<file path="src/rtl/qc_ldpc_syndrome_former_pkg.sv">
// Shared QC-LDPC code parameters and FSM state encoding, common to the encoder and the syndrome former.
package qc_ldpc_syndrome_former_pkg;

  localparam int unsigned Z_DEF  = 16;
  localparam int unsigned MB_DEF = 2;
  localparam int unsigned NB_DEF = 4;

  // H = [I I I I; I I I I]: every circulant is the identity.
  localparam logic [MB_DEF*NB_DEF*Z_DEF-1:0] H_COLS_DEF = {MB_DEF*NB_DEF{16'h0001}};

  typedef enum logic {
    ACCUM = 1'b0,
    HOLD  = 1'b1
  } state_t;

endpackage

</file>
<file path="src/rtl/qc_circulant_column_gen.sv">
// Rotating Z-bit register producing successive columns of one circulant; load selects a new first column.
module qc_circulant_column_gen #(
  parameter int unsigned Z = 16
) (
  input  logic         clk,
  input  logic         load,
  input  logic         shift,
  input  logic [Z-1:0] load_col,
  output logic [Z-1:0] col
);

  // Load wins over rotation; rotation moves every bit one place toward the MSB.
  always_ff @(posedge clk) begin
    if (load) begin
      col <= load_col;
    end else if (shift) begin
      col <= {col[Z-2:0], col[Z-1]};
    end
  end

endmodule

</file>
<file path="src/rtl/qc_ldpc_syndrome_former.sv">
// Bit-serial QC-LDPC syndrome former: accumulates s = H*c over GF(2) and reports syndrome, zero flag and weight.
module qc_ldpc_syndrome_former
  import qc_ldpc_syndrome_former_pkg::*;
#(
  parameter int unsigned         Z      = Z_DEF,
  parameter int unsigned         MB     = MB_DEF,
  parameter int unsigned         NB     = NB_DEF,
  parameter logic [MB*NB*Z-1:0]  H_COLS = (MB*NB*Z)'(H_COLS_DEF)
) (
  input  logic                        clk,
  input  logic                        clear_n,
  input  logic                        in_valid,
  output logic                        in_ready,
  input  logic                        in_bit,
  output logic                        syn_valid,
  input  logic                        syn_ready,
  output logic [MB*Z-1:0]             syndrome,
  output logic                        syn_zero,
  output logic [$clog2(MB*Z+1)-1:0]   syn_weight
);

  localparam int unsigned SW = MB * Z;
  localparam int unsigned BW = (Z > 1) ? $clog2(Z) : 1;
  localparam int unsigned KW = (NB > 1) ? $clog2(NB) : 1;
  localparam int unsigned WW = $clog2(SW + 1);

  state_t          state;
  logic [BW-1:0]   bit_idx;
  logic [KW-1:0]   blk_idx;
  logic [SW-1:0]   acc;
  logic [SW-1:0]   gen;
  logic [SW-1:0]   acc_next_c;
  logic [WW-1:0]   weight_next_c;
  logic [KW-1:0]   blk_next_c;
  logic [KW-1:0]   load_sel_c;
  logic            xfer_c;
  logic            last_bit_c;
  logic            last_blk_c;
  logic            restart_c;
  logic            gen_load_c;

  assign xfer_c     = in_valid & in_ready;
  assign last_bit_c = (bit_idx == BW'(Z - 1));
  assign last_blk_c = (blk_idx == KW'(NB - 1));
  assign restart_c  = (state == HOLD) & syn_ready;
  assign blk_next_c = last_blk_c ? '0 : KW'(blk_idx + KW'(1));

  // Column generators restart at block 0 on clear or frame release, else step to the next block.
  assign load_sel_c = (!clear_n || restart_c) ? '0 : blk_next_c;
  assign gen_load_c = !clear_n || restart_c || (xfer_c && last_bit_c);

  for (genvar m = 0; m < MB; m++) begin : g_row
    logic [Z-1:0] first_col_c;
    assign first_col_c = H_COLS[(m*NB + 32'(load_sel_c))*Z +: Z];

    qc_circulant_column_gen #(.Z(Z)) u_col_gen (
      .clk      (clk),
      .load     (gen_load_c),
      .shift    (xfer_c),
      .load_col (first_col_c),
      .col      (gen[m*Z +: Z])
    );
  end

  assign acc_next_c = acc ^ (gen & {SW{in_bit}});

  always_comb begin
    weight_next_c = '0;
    for (int i = 0; i < SW; i++) begin
      weight_next_c = weight_next_c + WW'(acc_next_c[i]);
    end
  end

  // Control FSM, counters, accumulators and registered result.
  always_ff @(posedge clk) begin
    if (!clear_n) begin
      state      <= ACCUM;
      bit_idx    <= '0;
      blk_idx    <= '0;
      acc        <= '0;
      in_ready   <= 1'b1;
      syn_valid  <= 1'b0;
      syndrome   <= '0;
      syn_zero   <= 1'b1;
      syn_weight <= '0;
    end else begin
      case (state)
        ACCUM: begin
          if (xfer_c) begin
            acc     <= acc_next_c;
            bit_idx <= last_bit_c ? '0 : BW'(bit_idx + BW'(1));
            if (last_bit_c) begin
              blk_idx <= blk_next_c;
            end
            if (last_bit_c && last_blk_c) begin
              state      <= HOLD;
              in_ready   <= 1'b0;
              syn_valid  <= 1'b1;
              syndrome   <= acc_next_c;
              syn_zero   <= (acc_next_c == '0);
              syn_weight <= weight_next_c;
            end
          end
        end
        HOLD: begin
          if (syn_ready) begin
            state     <= ACCUM;
            in_ready  <= 1'b1;
            syn_valid <= 1'b0;
            acc       <= '0;
            bit_idx   <= '0;
            blk_idx   <= '0;
          end
        end
        default: begin
          state <= ACCUM;
        end
      endcase
    end
  end

endmodule

</file>
<file path="config.mk">
export PLATFORM = ihp-sg13g2
export DESIGN_NAME = qc_ldpc_syndrome_former
export DESIGN_NICKNAME = d
export VERILOG_FILES = /design/src/rtl/qc_ldpc_syndrome_former_pkg.sv /design/src/rtl/qc_circulant_column_gen.sv /design/src/rtl/qc_ldpc_syndrome_former.sv
export SDC_FILE = /design/constraint.sdc
export NUM_CORES = 1
export LEC_CHECK = 0
export BUFFER_PORTS_ARGS = -buffer_cell sg13g2_buf_2
export CORE_MARGIN = 22
export CORE_UTILIZATION = 40
export DETAILED_ROUTE_END_ITERATION = 10
export PLACE_DENSITY = 0.57
export SLEW_MARGIN = 20
export SYNTH_ARGS = -nofsm -noshare
export SYNTH_HDL_FRONTEND = slang
export SYNTH_SLANG_ARGS = --single-unit
</file>
<file path="constraint.sdc">
create_clock -name clk -period 3.2 [get_ports clk]
set_input_delay 0.96 -clock clk [delete_from_list [all_inputs] [get_ports clk]]
set_output_delay 0.96 -clock clk [all_outputs]
set_load 0.05 [all_outputs]
</file>
# ---- Yosys cells after proc, flatten, opt, wreduce, memory -nomap -nowiden
# Index checks and enable logic that the tools add are counted.
dict set report word_totals {
  regBits 112
  inputBits 5
  elab_cells 98
  output_inout_bits 41
}
dict set report classes {
  n_reduce_logical 11
  n_eq_ne 6
  n_shift 2
  n_bitwise 5
  addsub 34
  n_mux 29
}
# cell count
set ops {}
lappend ops {{adder 6 x 1 -> 6 bit} 26}
lappend ops {{indexed part select 128 x 7 -> 16 bit, first input constant} 1}
lappend ops {{indexed part select 128 x 9 -> 16 bit, first input constant} 1}
lappend ops {{2-to-1 mux 16 bit} 4}
lappend ops {{2-to-1 mux 32 bit} 2}
lappend ops {{one-hot mux 32 bit (2 select lines)} 1}
lappend ops {{AND 32 bit} 1}
lappend ops {{logical NOT 32 bit} 1}
lappend ops {{bitwise XOR 32 bit} 1}
lappend ops {{2-to-1 mux 4 bit} 3}
lappend ops {{2-to-1 mux 2 bit} 5}
lappend ops {{2-to-1 mux 1 bit} 9}
lappend ops {{AND reduction 3 bit} 3}
lappend ops {{inequality test 2 bit, second input constant} 4}
lappend ops {{one-hot mux 4 bit (2 select lines)} 1}
lappend ops {{adder 5 x 1 -> 6 bit} 1}
lappend ops {{one-hot mux 1 bit (2 select lines)} 3}
lappend ops {{adder 4 x 1 -> 5 bit} 1}
lappend ops {{adder 3 x 1 -> 4 bit} 1}
lappend ops {{adder 3 x 2 -> 4 bit, first input constant} 1}
lappend ops {{adder 4 x 1 -> 4 bit, second input constant} 1}
lappend ops {{equality test 4 bit, second input constant} 1}
lappend ops {{one-hot mux 2 bit (2 select lines)} 1}
lappend ops {{adder 2 x 1 -> 3 bit} 1}
lappend ops {{other kinds (10)} 13}

# ---- Longest topological paths before layout
# Gate-level depths: netlist of the first run.
dict set report depth {
  word_depth 33
  depth_mapped 20
  depth_no_buf 16
}

# ---- By module
# Synthesis of the first run repeated with hierarchy kept, for this count alone.
dict set report hier_totals {
  cells_unflattened 941
  area_unflattened_um2 14194.7
}
# module seq_area_each_um2 area_per_inst_um2 instances cells_each
set modules_own_cells {}
lappend modules_own_cells {qc_ldpc_syndrome_former 3919.1 11190.0 1 835}
lappend modules_own_cells {qc_circulant_column_gen 783.8 1502.3 2 53}

# ---- Worst setup path before layout of the first run
# Ideal clock, no wire load.
dict set report synth_path {
  kind {input to register}
  startpoint {in in_bit}
  endpoint {reg syn_weight[4]}
  cell_stages 17
  t_required_ns 3.081
  path_slack_ns -0.105
  n_path_buf 1
  t_arrival_ns 3.187
  setup_time_ns 0.119
  cell_sequence {buf_8 nand2_2 xor2_1 or3_1 nand4_1 a21o_2 xor2_1 xnor2_1 xor2_1 xor2_1 xnor2_1 xor2_1 a21oi_2 or2_1 a221oi_1 o21ai_1 a21o_1}
}
dict set report synth_via {
  elab_chain_len 33
}
# element line_no
set synth_rtl {}
lappend synth_rtl {{from (decl)} qc_ldpc_syndrome_former.sv:14} ;# input logic in_bit,
lappend synth_rtl {{AND 32 bit (*)} qc_ldpc_syndrome_former.sv:65} ;# assign acc_next_c = acc ^ (gen & {SW{in_bit}});
lappend synth_rtl {{bitwise XOR 32 bit (*)} qc_ldpc_syndrome_former.sv:65}
lappend synth_rtl {{adder 1 x 1 -> 2 bit} qc_ldpc_syndrome_former.sv:70} ;# weight_next_c = weight_next_c + WW'(acc_next_c[i]);
lappend synth_rtl {{adder 2 x 1 -> 3 bit} qc_ldpc_syndrome_former.sv:70}
lappend synth_rtl {{adder 3 x 1 -> 4 bit} qc_ldpc_syndrome_former.sv:70}
lappend synth_rtl {{adder 4 x 1 -> 5 bit} qc_ldpc_syndrome_former.sv:70}
lappend synth_rtl {{adder 5 x 1 -> 6 bit} qc_ldpc_syndrome_former.sv:70}
lappend synth_rtl {{adder 6 x 1 -> 6 bit (25 in a row)} qc_ldpc_syndrome_former.sv:70}
lappend synth_rtl {{adder 6 x 1 -> 6 bit (*)} qc_ldpc_syndrome_former.sv:70}
lappend synth_rtl {{to (signal assigned)} qc_ldpc_syndrome_former.sv:101} ;# syn_weight <= weight_next_c;
lappend synth_rtl {{to (decl)} qc_ldpc_syndrome_former.sv:19} ;# output logic [$clog2(MB*Z+1)-1:0] syn_weight
# Every way passes the cells marked *; elsewhere a longest branch is shown, timed or not.
# A chain may end at the register's enable or synchronous reset.

# ---- Worst setup path in the final report of the first run
# Same ends and word-level chain as after synthesis.

==> run metrics, run 1 <==
Worst Setup End Kind=flip-flop; fin crit period=roughly 3200 ps; Slowest Stage Delay on Critical Path=between 200 and 250 ps; largest net degree at the start of global routing=17; RSZ-0062 raised after global routing=yes; count leader, synth=nor2_1; origin of the critical flop-to-flop path=g_row[0].u_col_gen.col[0]; max_cap viols=0; Post-synth top flop=dfrbpq_1; WP data required=3390 ps; Final setup viols=1; vias in the first global route=between 6000 and 7000; Min-Delay Endpoint=syndrome[22]; Starting DRT DRC Count=approximately 310; CTS root buffer=buf_8; DIE WIDTH=roughly 230 microns; GR Util All Layers=about 7.4%; total core area=roughly 32000 sq um; Peak VDD IR=13.0 mV; CTS sink count=~110; WHS=about 300 ps; WHS Path Cells=2; Final TNS setup=-47.9 ps; Synth Instances=~900; Netlist cell types=33; ant diodes=0; cell accounting for the most synthesized area=dfrbpq_1; cell family with most CP delay=XOR/XNOR gates; Final Skew=about 3.9 ps; crit path kind=input pin to flip-flop; grt total ovfl=0; CTS tree=built; part of the cycle the worst path needs=101%; status=finished, violations left; Antenna Violating Nets Remaining=0; row count=47; post-synthesis cell area=~13000 sq um; H-tree lvl count=4; top cell type's share of synthesized area=approximately two fifths; n_taps=0; failing checks=max-fanout violations, negative setup slack; worst path cell trace=buf_16, buf_2, nand2_2, xnor2_1, buf_1, nor2_1, mux2_1, o21ai_1, and2_1, xnor2_1, buf_2, a21oi_2, xnor2_1, xnor2_1, xor2_1, a21oi_2, or2_1, a221oi_1, o21ai_1, a21o_1; die area=around 51000 sq um; Max Buffers Root-to-Sink=2; Worst-Margin Slew=between 300 and 400 ps; Detail Placement HPWL=~22 mm; drt total wl=about 28 mm; PnR worst setup slack=-47.9 ps; drt wl/cell=approximately 23 microns; initial antenna violation count=0; layout cell share with drive strength beyond 1=around 8.2%; Max Slew Vio Count=0; DR vias=6957; register area share after synthesis=between 40% and 50%; # IOs=46; Hold Vio Cnt, Final=0; DRC=0; Yosys warning count=1; Post-synth top cells=nor2_1, dfrbpq_1, a21oi_1, nand2_1, xnor2_1; max frequency=around 310 MHz; crit-path most repeated cell=xnor2_1; Clock Latency Late Sink=roughly 300 ps; Placed Area=roughly 15000 sq um; FF-to-FF End=syn_weight[4]; Initial Utilization=between 40% and 50%; Die Height=226 microns; WP depth=20; flop2flop setup slack=approximately 440 ps; max-fanout violation count=1; relative slew slack=between 80 and 90%; Mean Syn Cell Area=about 14 sq um; top post-synthesis cells by area=dfrbpq_1, xnor2_1, nor2_1; first-pass iteration count of the detailed router=5; pre-CTS setup slack=-334 ps; global-route wire length before repair=43.6 mm; HP Class=flip-flop to flip-flop; CTS buffer count=17; Port Buffers=between 40 and 50; flops & latches, synth=~110; Synth-to-Final Area Change=23.4%; Final Cell Area=around 16000 sq um; gpl congestion=0.511; Leakage Power=about 1100 nW; Worst setup SP type=input pin; hold path start=syndrome[22]; Via-to-Cell Ratio=roughly 5.6; CTS hold repair buffers=0; Final #Nets=about 1200; Buf/Inv on CP=4; CP max stage cell=xor2_1; largest fanout on the critical path=6; Critical Path AT=about 3400 ps; R2R depth=17; clock-pin slew on the worst setup and hold paths=~30 ps; PD cells=slightly above 200 nW/um^2
[tightest hold or removal path, stage by stage (launching register included)]
cell and delay (ps):
dfrbpq_1 180, a21oi_1 60, nor2_1 30
[layer usage]
layer | track usage [%] | up-vias | wire [microns]
Metal1 | - | 3691 | -
Metal2 | 18.3 | 3127 | 15000
Metal3 | 12.0 | 135 | 12500
Metal4 | 0 | 4 | 821
Metal5 | 0 | - | 72
[how the worst max path moves through the flow]
| stage | start | endpoint | slack, ps |
|---|---|---|---|
| global route | in_bit | syn_weight[3] | -160 |
| finish | in_bit | syn_weight[4] | -50 |
| CTS | in_bit | syn_weight[4] | 20 |
| floorplan | in_bit | syn_weight[4] | -30 |
| global placement | in_bit | syn_weight[2] | -330 |
| detailed placement | in_bit | syn_weight[4] | -330 |
[state kept, by name, indices dropped and copies added, names as in the netlist]
register,count
in_ready,1
g_row.u_col_gen.col,32
bit_idx,4
state,1
syn_zero,1
blk_idx,2
acc,32
syndrome,32
syn_valid,1
syn_weight,6
[where the power goes]
group / switching (mW) / total [mW] / internal, mW
clock network: 0.407 / 1.16 / 0.749
registers: 0.00963 / 1.91 / 1.90
logic: 0.154 / 0.263 / 0.109
[timing repair]
action | CTS | global route
resized for setup | 3 | 20
endpoints found under the hold margin | 0 | 0
pin swaps | 7 | 36
setup buffers | 3 | 17
endpoints found under the setup margin | 5 | 5
[kinds of logic after synthesis]
family,after synthesis,share of synthesized area (%)
DFF,112,41.4
and+or+nand+nor,344,21.6
muxes,3,0.411
xor gates and xnor gates,111,12.2
buffers and inverters,132,7.47
AOI/OAI and AO/OA,221,16.8
other,1,0.0548
[final cells by class]
cell class | instances | area, sq um
multi-input combinational | 679 | 6840
timing repair buffer | 265 | 2160
sequential | 112 | 5490
fill | 1957 | 15900
clock buffer | 17 | 749
inverter | 54 | 294
tie | 112 | 813
[placed cells by master (no fill, tap or decap), types with 2 or more instances in the layout]
cell	count
nand3_1	34
nor2_2	3
buf_16	19
tiehi	112
xor2_1	47
nand2b_1	26
dfrbpq_1	112
a21o_1	12
xnor2_1	64
a221oi_1	10
nor2_1	121
nand2_1	63
nor2b_1	20
a21oi_2	7
inv_1	54
buf_4	3
and3_1	5
nand4_1	8
a22oi_1	61
buf_2	57
nand2_2	6
nand3b_1	7
nor3_1	6
or2_1	7
buf_1	202
and2_1	25
or4_1	2
o21ai_1	55
nor4_1	3
or3_1	3
a21oi_1	75
mux2_1	3
[per-stage QoR]
step                      utilization (%)  power [mW]  std cells
after CTS                            49.9        3.35       1223
after global placement               47.5        2.17       1203
after detailed placement             47.5        2.17       1203
after global routing                 50.7        3.43       1239
after floorplan                         -        2.10       1035
final                                50.7        3.33       1239
No activity file was read; power rests on OpenSTA's default activity.
==> run 2: changes to the inputs <==
--- a/config.mk
+++ b/config.mk
@@ -14,3 +14,4 @@
 export SYNTH_ARGS = -nofsm -noshare
 export SYNTH_HDL_FRONTEND = slang
 export SYNTH_SLANG_ARGS = --single-unit
+export TNS_END_PERCENT = 10
==> run metrics, run 2 (same netlist as run 1, synthesis figures left out) <==
status=finished, violations left (unchanged); failing checks=max-fanout violations (was max-fanout violations, negative setup slack); part of the cycle the worst path needs=97.0% (was 101%); Clock power frac=34.6% (was 34.7%); CTS root buffer=buf_8 (unchanged); Via-to-Cell Ratio=5.51 (was 5.62); Clock Latency Late Sink=310 ps (was 300 ps); row count=47 (unchanged); Final #Nets=1237 (was 1246); global-route wire length before repair=43.7 mm (was 43.6 mm); Leakage Power=1070 nW (was 1050 nW); post-layout util=50.4% (was 50.7%); CTS buffer count=17 (unchanged); Worst setup SP type=input pin (unchanged); Hold Vio Cnt, Final=0 (unchanged); WP data required=3390 ps (about the same); WHS=300 ps (was 301 ps); most frequent cells in the layout=buf_1, nor2_1, dfrbpq_1, tiehi, a21oi_1 (unchanged); Final Skew=4.80 ps (was 3.89 ps); Placed Area=15200 sq um (was 15300 sq um); largest net degree at the start of global routing=17 (unchanged); origin of the critical flop-to-flop path=g_row[1].u_col_gen.col[3] (was g_row[0].u_col_gen.col[0]); drt total wl=27.9 mm (was 28.3 mm); Max Buffers Root-to-Sink=2 (unchanged); Min-Delay Endpoint=syn_valid (was syndrome[22]); Peak VDD IR=5.39 mV (was 13.0 mV); Final Cell Area=16200 sq um (was 16300 sq um); Final setup viols=0 (was 1); Port Buffers=45 (unchanged); most common cell after layout, fill and taps aside=buf_1 (unchanged); total core area=32200 sq um (unchanged); n_taps=0 (unchanged); CP max stage cell=buf_1 (was xor2_1); flop2flop setup slack=410 ps (was 440 ps); cell family with most CP delay=XOR/XNOR gates (unchanged); CTS sink count=112 (unchanged); die area=51100 sq um (unchanged); Detail Placement HPWL=22.2 mm (was 22.3 mm); initial antenna violation count=0 (unchanged); Largest regs=acc (32), g_row.u_col_gen.col (32), syndrome (32) (unchanged); crit path kind=input pin to flip-flop (unchanged); Int Pwr=2.76 mW (about the same); # IOs=46 (unchanged); layout cell share with drive strength beyond 1=8.21% (was 8.15%); GR Util All Layers=7.40% (was 7.41%); Initial Utilization=41.1% (unchanged); H-tree lvl count=4 (unchanged); Critical Path AT=3290 ps (was 3440 ps); Antenna Violating Nets Remaining=0 (unchanged); R2R depth=18 (was 17); Synth-to-Final Area Change=22.7% (was 23.4%); largest fanout on the critical path=8 (was 6); Comb power frac=7.7% (was 7.9%); worst path cell trace=buf_16, nand2_2, xor2_1, buf_1, buf_1, buf_1, buf_1, o21ai_1, a221oi_1, buf_2, xnor2_1, xnor2_1, xnor2_1, xnor2_1, xor2_1, buf_2, a21oi_2, or2_1, a221oi_1, o21ai_1, a21o_1 (was buf_16, buf_2, nand2_2, xnor2_1, buf_1, nor2_1, mux2_1, o21ai_1, and2_1, xnor2_1, buf_2, a21oi_2, xnor2_1, xnor2_1, xor2_1, a21oi_2, or2_1, a221oi_1, o21ai_1, a21o_1); FF-to-FF End=syn_weight[4] (unchanged); DRC=0 (unchanged); Die Height=226 microns (unchanged); gpl congestion=0.508 (was 0.511); WP depth=21 (was 20); DIE WIDTH=226 microns (unchanged); relative slew slack=85.1% (was 84.7%); grt total ovfl=0 (unchanged); CTS hold repair buffers=0 (unchanged); drt wl/cell=22.7 microns (was 22.9 microns); first-pass iteration count of the detailed router=5 (unchanged); max-fanout violation count=1 (unchanged); WHS Path Cells=2 (unchanged); max_cap viols=0 (unchanged); Buf/Inv on CP=7 (was 4); DR vias=6775 (was 6957); HP Class=flip-flop to flip-flop (unchanged); fin crit period=3100 ps (was 3250 ps); max frequency=322 MHz (was 308 MHz); Starting DRT DRC Count=246 (was 314); clock-pin slew on the worst setup and hold paths=30 ps (about the same); Seq pwr share=57.6% (was 57.4%); Max Slew Vio Count=0 (unchanged); vias in the first global route=6895 (was 6880); ant diodes=0 (unchanged); Slowest Stage Delay on Critical Path=180 ps (was 220 ps); RSZ-0062 raised after global routing=yes (unchanged); NetSw=0.559 mW (was 0.570 mW); PD cells=204 nW/um^2 (about the same); Worst Setup End Kind=flip-flop (unchanged); hold path start=syn_valid (was syndrome[22]); origin of the worst setup path=in_bit (unchanged); Worst-Margin Slew=373 ps (was 385 ps); CTS tree=built (unchanged); switching share of power=16.9% (was 17.1%)
run 2: metrics by stage:
step / instances / TNS, ps / power [mW] / worst slack [ps]
floorplan: 1035 / -38.4 / 2.10 / -25.9
global placement: 1198 / -1130 / 2.17 / -236
detailed placement: 1198 / -1400 / 2.17 / -298
CTS: 1215 / 0 / 3.33 / 18.5
global route: 1230 / -276 / 3.42 / -92.6
finish: 1230 / 0 / 3.32 / 97.0
run 2: how the worst max path moves through the flow:
stage,to,slack [ps]
2_1_floorplan,syn_weight[4],-30
3_3_place_gp,syn_weight[4],-240
3_5_place_dp,syn_weight[5],-300
4_1_cts,syn_weight[5],20
5_1_grt,syn_weight[4],-90
6_report,syn_weight[4],100
run 2: cell type report:
class	count	area (sq um)
fillers	1945	16000
clock buffers	17	749
multi-input cells	679	6830
inverters	54	294
flip-flops and latches	112	5490
repair buffers	256	2070
tie cells	112	813
run 2: power by group through the flow:
stage | Clock (mW) | Combinational (mW) | Sequential (mW)
3_3_place_gp | 0 | 0.239 | 1.93
6_report | 1.15 | 0.256 | 1.91
2_1_floorplan | 0 | 0.173 | 1.92
3_5_place_dp | 0 | 0.240 | 1.93
4_1_cts | 1.18 | 0.242 | 1.91
5_1_grt | 1.22 | 0.288 | 1.91
run 2: per-layer routing:
| layer | track usage [%] | routed length [microns] | vias up | share of wire (%) |
|---|---|---|---|---|
| Metal3 | 11.9 | 12200 | 101 | 44 |
| Metal2 | 18.3 | 15000 | 3001 | 54 |
| Metal5 | 0 | 1 | - | 0.0036 |
| Metal4 | 0.104 | 673 | 2 | 2.4 |
| Metal1 | - | - | 3671 | - |
run 2: worst min-delay path, cell delays in order, from the launching register on:
cell and delay, ps:
dfrbpq_1 170, nand2_1 30, a21oi_1 50
run 2: what timing repair did:
action                                  CTS  global route
endpoints found under the setup margin    0             5
gates resized for setup                   0            21
setup buffers                             0            15
==> run 3: changes to the inputs <==
--- a/config.mk
+++ b/config.mk
@@ -6,7 +6,7 @@
 export NUM_CORES = 1
 export LEC_CHECK = 0
 export BUFFER_PORTS_ARGS = -buffer_cell sg13g2_buf_2
-export CORE_MARGIN = 22
+export CORE_MARGIN = 35
 export CORE_UTILIZATION = 40
 export DETAILED_ROUTE_END_ITERATION = 10
 export PLACE_DENSITY = 0.57
==> run metrics, run 3 (same netlist as run 1, synthesis figures left out) <==
Max Slew Vio Count=0 (unchanged); Hold Vio Cnt, Final=0 (unchanged); HP Class=flip-flop to flip-flop (unchanged); Worst Setup End Kind=flip-flop (unchanged); Design Power=3.31 mW (was 3.32 mW); Final #Nets=1218 (was 1237); CP max stage cell=or4_1 (was buf_1); crit path kind=input pin to flip-flop (unchanged); Final Cell Area=16000 sq um (was 16200 sq um); failing checks=max-fanout violations (unchanged); Initial Utilization=41.0% (was 41.1%); max frequency=313 MHz (was 322 MHz); die area=63500 sq um (was 51100 sq um); worst path cell trace=buf_16, buf_2, buf_1, a21oi_1, o21ai_1, nand4_1, a21o_2, xor2_1, xnor2_1, xor2_1, xor2_1, buf_2, a221oi_1, buf_1, a21oi_2, or4_1, buf_1, nand2_1, o21ai_1, o21ai_1, a21o_1 (was buf_16, nand2_2, xor2_1, buf_1, buf_1, buf_1, buf_1, o21ai_1, a221oi_1, buf_2, xnor2_1, xnor2_1, xnor2_1, xnor2_1, xor2_1, buf_2, a21oi_2, or2_1, a221oi_1, o21ai_1, a21o_1); CTS tree=built (unchanged); fin cells=1211 (was 1230); vias in the first global route=6803 (was 6895); largest fanout on the critical path=7 (was 8); drt wl/cell=23.2 microns (was 22.7 microns); Worst setup SP type=input pin (unchanged); DR vias=6685 (was 6775); n_taps=0 (unchanged); DRC=0 (unchanged); Final setup viols=0 (unchanged); WP data required=3390 ps (about the same); most frequent cells in the layout=buf_1, nor2_1, dfrbpq_1, tiehi, a21oi_1 (unchanged); CTS sink count=112 (unchanged); CTS root buffer=buf_8 (unchanged); total core area=32300 sq um (was 32200 sq um); status=finished, violations left (unchanged); flop2flop setup slack=400 ps (was 410 ps); grt total ovfl=0 (unchanged); # placed instances=1187 (was 1198); CTS hold repair buffers=0 (unchanged); first-pass iteration count of the detailed router=4 (was 5); Port Buffers=45 (unchanged); PD cells=206 nW/um^2 (was 204 nW/um^2); fin crit period=3190 ps (was 3100 ps); CTS buffer count=17 (unchanged); GR Util All Layers=6.08% (was 7.40%); Metal3 Wirelength=12.9 mm (was 12.2 mm); Critical Path AT=3380 ps (was 3290 ps); relative slew slack=85.3% (was 85.1%); Comb power frac=7.5% (was 7.7%); Die Height=252 microns (was 226 microns); Seq pwr share=57.8% (was 57.6%); Max Buffers Root-to-Sink=2 (unchanged); Largest regs=acc (32), g_row.u_col_gen.col (32), syndrome (32) (unchanged); Via-to-Cell Ratio=5.52 (was 5.51); Detail Placement HPWL=22.8 mm (was 22.2 mm); Antenna Violating Nets Remaining=0 (unchanged); FF-to-FF End=syn_weight[4] (unchanged); Worst-Margin Slew=368 ps (was 373 ps); RSZ-0062 raised after global routing=yes (unchanged); # IOs=46 (unchanged); max-fanout violation count=1 (unchanged); origin of the worst setup path=in_bit (unchanged); Synth-to-Final Area Change=21.1% (was 22.7%); initial antenna violation count=0 (unchanged); NetSw=0.553 mW (was 0.559 mW); Clock power frac=34.7% (was 34.6%); WHS=304 ps (was 300 ps); max_cap viols=0 (unchanged); clock-pin slew on the worst setup and hold paths=30 ps (about the same); part of the cycle the worst path needs=99.7% (was 97.0%); Placed Area=15200 sq um (about the same); PnR worst setup slack=10.0 ps (was 97.0 ps); largest net degree at the start of global routing=17 (unchanged); DIE WIDTH=252 microns (was 226 microns); layout cell share with drive strength beyond 1=7.51% (was 8.21%); most common cell after layout, fill and taps aside=buf_1 (unchanged); pre-CTS setup slack=-349 ps (was -298 ps); gpl congestion=0.503 (was 0.508); Starting DRT DRC Count=207 (was 246); ant diodes=0 (unchanged); Leakage Power=1080 nW (was 1070 nW); switching share of power=16.7% (was 16.9%); Int Pwr=2.75 mW (was 2.76 mW); Metal4 Routed Length=656 microns (was 673 microns); R2R depth=20 (was 18); Slowest Stage Delay on Critical Path=220 ps (was 180 ps); DRT Metal2 WL=14.6 mm (was 15.0 mm); Peak VDD IR=7.77 mV (was 5.39 mV); row count=47 (unchanged); origin of the critical flop-to-flop path=g_row[1].u_col_gen.col[3] (unchanged); Final Skew=5.11 ps (was 4.80 ps); global-route wire length before repair=44.2 mm (was 43.7 mm); drt total wl=28.1 mm (was 27.9 mm); Worst Setup EP=syn_weight[4] (unchanged); Clock Latency Late Sink=310 ps (about the same); H-tree lvl count=4 (unchanged)
[run 3: changes by cell type in the layout (fill, tap and decap cells not counted), moves of 2 or more]
cell / previous run / this run
a21oi_1: 76 / 78
a21oi_2: 6 / 4
buf_1: 191 / 174
buf_4: 2 / 0
nand2_1: 62 / 65
nand2_2: 7 / 4
nor3_1: 5 / 7
nor3_2: 2 / 0
[run 3: area by class of cell]
class / count / area, sq um
fill: 1977 / 16300
multi-input combinational: 679 / 6790
sequential: 112 / 5490
timing repair buffer: 237 / 1910
tie: 112 / 813
clock buffer: 17 / 749
inverter: 54 / 294
[run 3: worst min path at each step]
stage | slack [ps] | cells after the start | start | endpoint
finish | 300 | 2 | syndrome[29] | syndrome[29]
global route | 320 | 2 | syndrome[22] | syndrome[22]
CTS | 310 | 2 | syn_valid | syn_valid
detailed placement | 300 | 2 | syn_valid | syn_valid
global placement | 290 | 2 | syn_weight[5] | syn_weight[5]
floorplan | 270 | 2 | g_row[0].u_col_gen.col[15] | g_row[0].u_col_gen.col[0]
[run 3: repair_timing]
| action | CTS | global route |
|---|---|---|
| gates cloned | 0 | 0 |
| setup endpoints to repair | 4 | 5 |
| pin swaps | 5 | 17 |
| resized for setup | 0 | 10 |
| setup buffers | 3 | 5 |
[run 3: through the flow]
stage	utilization, %	TNS [ps]
2_1_floorplan	-	-38.4
3_3_place_gp	46.9	-1590
3_5_place_dp	46.9	-1660
4_1_cts	49.3	-6.28
5_1_grt	49.6	-771
6_report	49.6	0
[run 3: power groups by stage]
stage / Sequential [mW] / Clock [mW] / Combinational, mW
after global placement: 1.93 / 0 / 0.239
after detailed placement: 1.93 / 0 / 0.239
after CTS: 1.91 / 1.18 / 0.241
final: 1.91 / 1.15 / 0.249
after floorplan: 1.92 / 0 / 0.173
after global routing: 1.91 / 1.23 / 0.283
[run 3: per-layer routing]
metal	track usage [%]	part of all wire [%]
Metal5	0	0
Metal4	0	2.3
Metal3	10.2	46
Metal2	14.5	52
[run 3: critical path, delay by kind of cell]
family / cells / cell delay, ps
AO/OA/AOI/OAI: 8 / 900
buffers and inverters: 6 / 580
XOR/XNOR: 4 / 540
AND/OR/NAND/NOR: 3 / 400
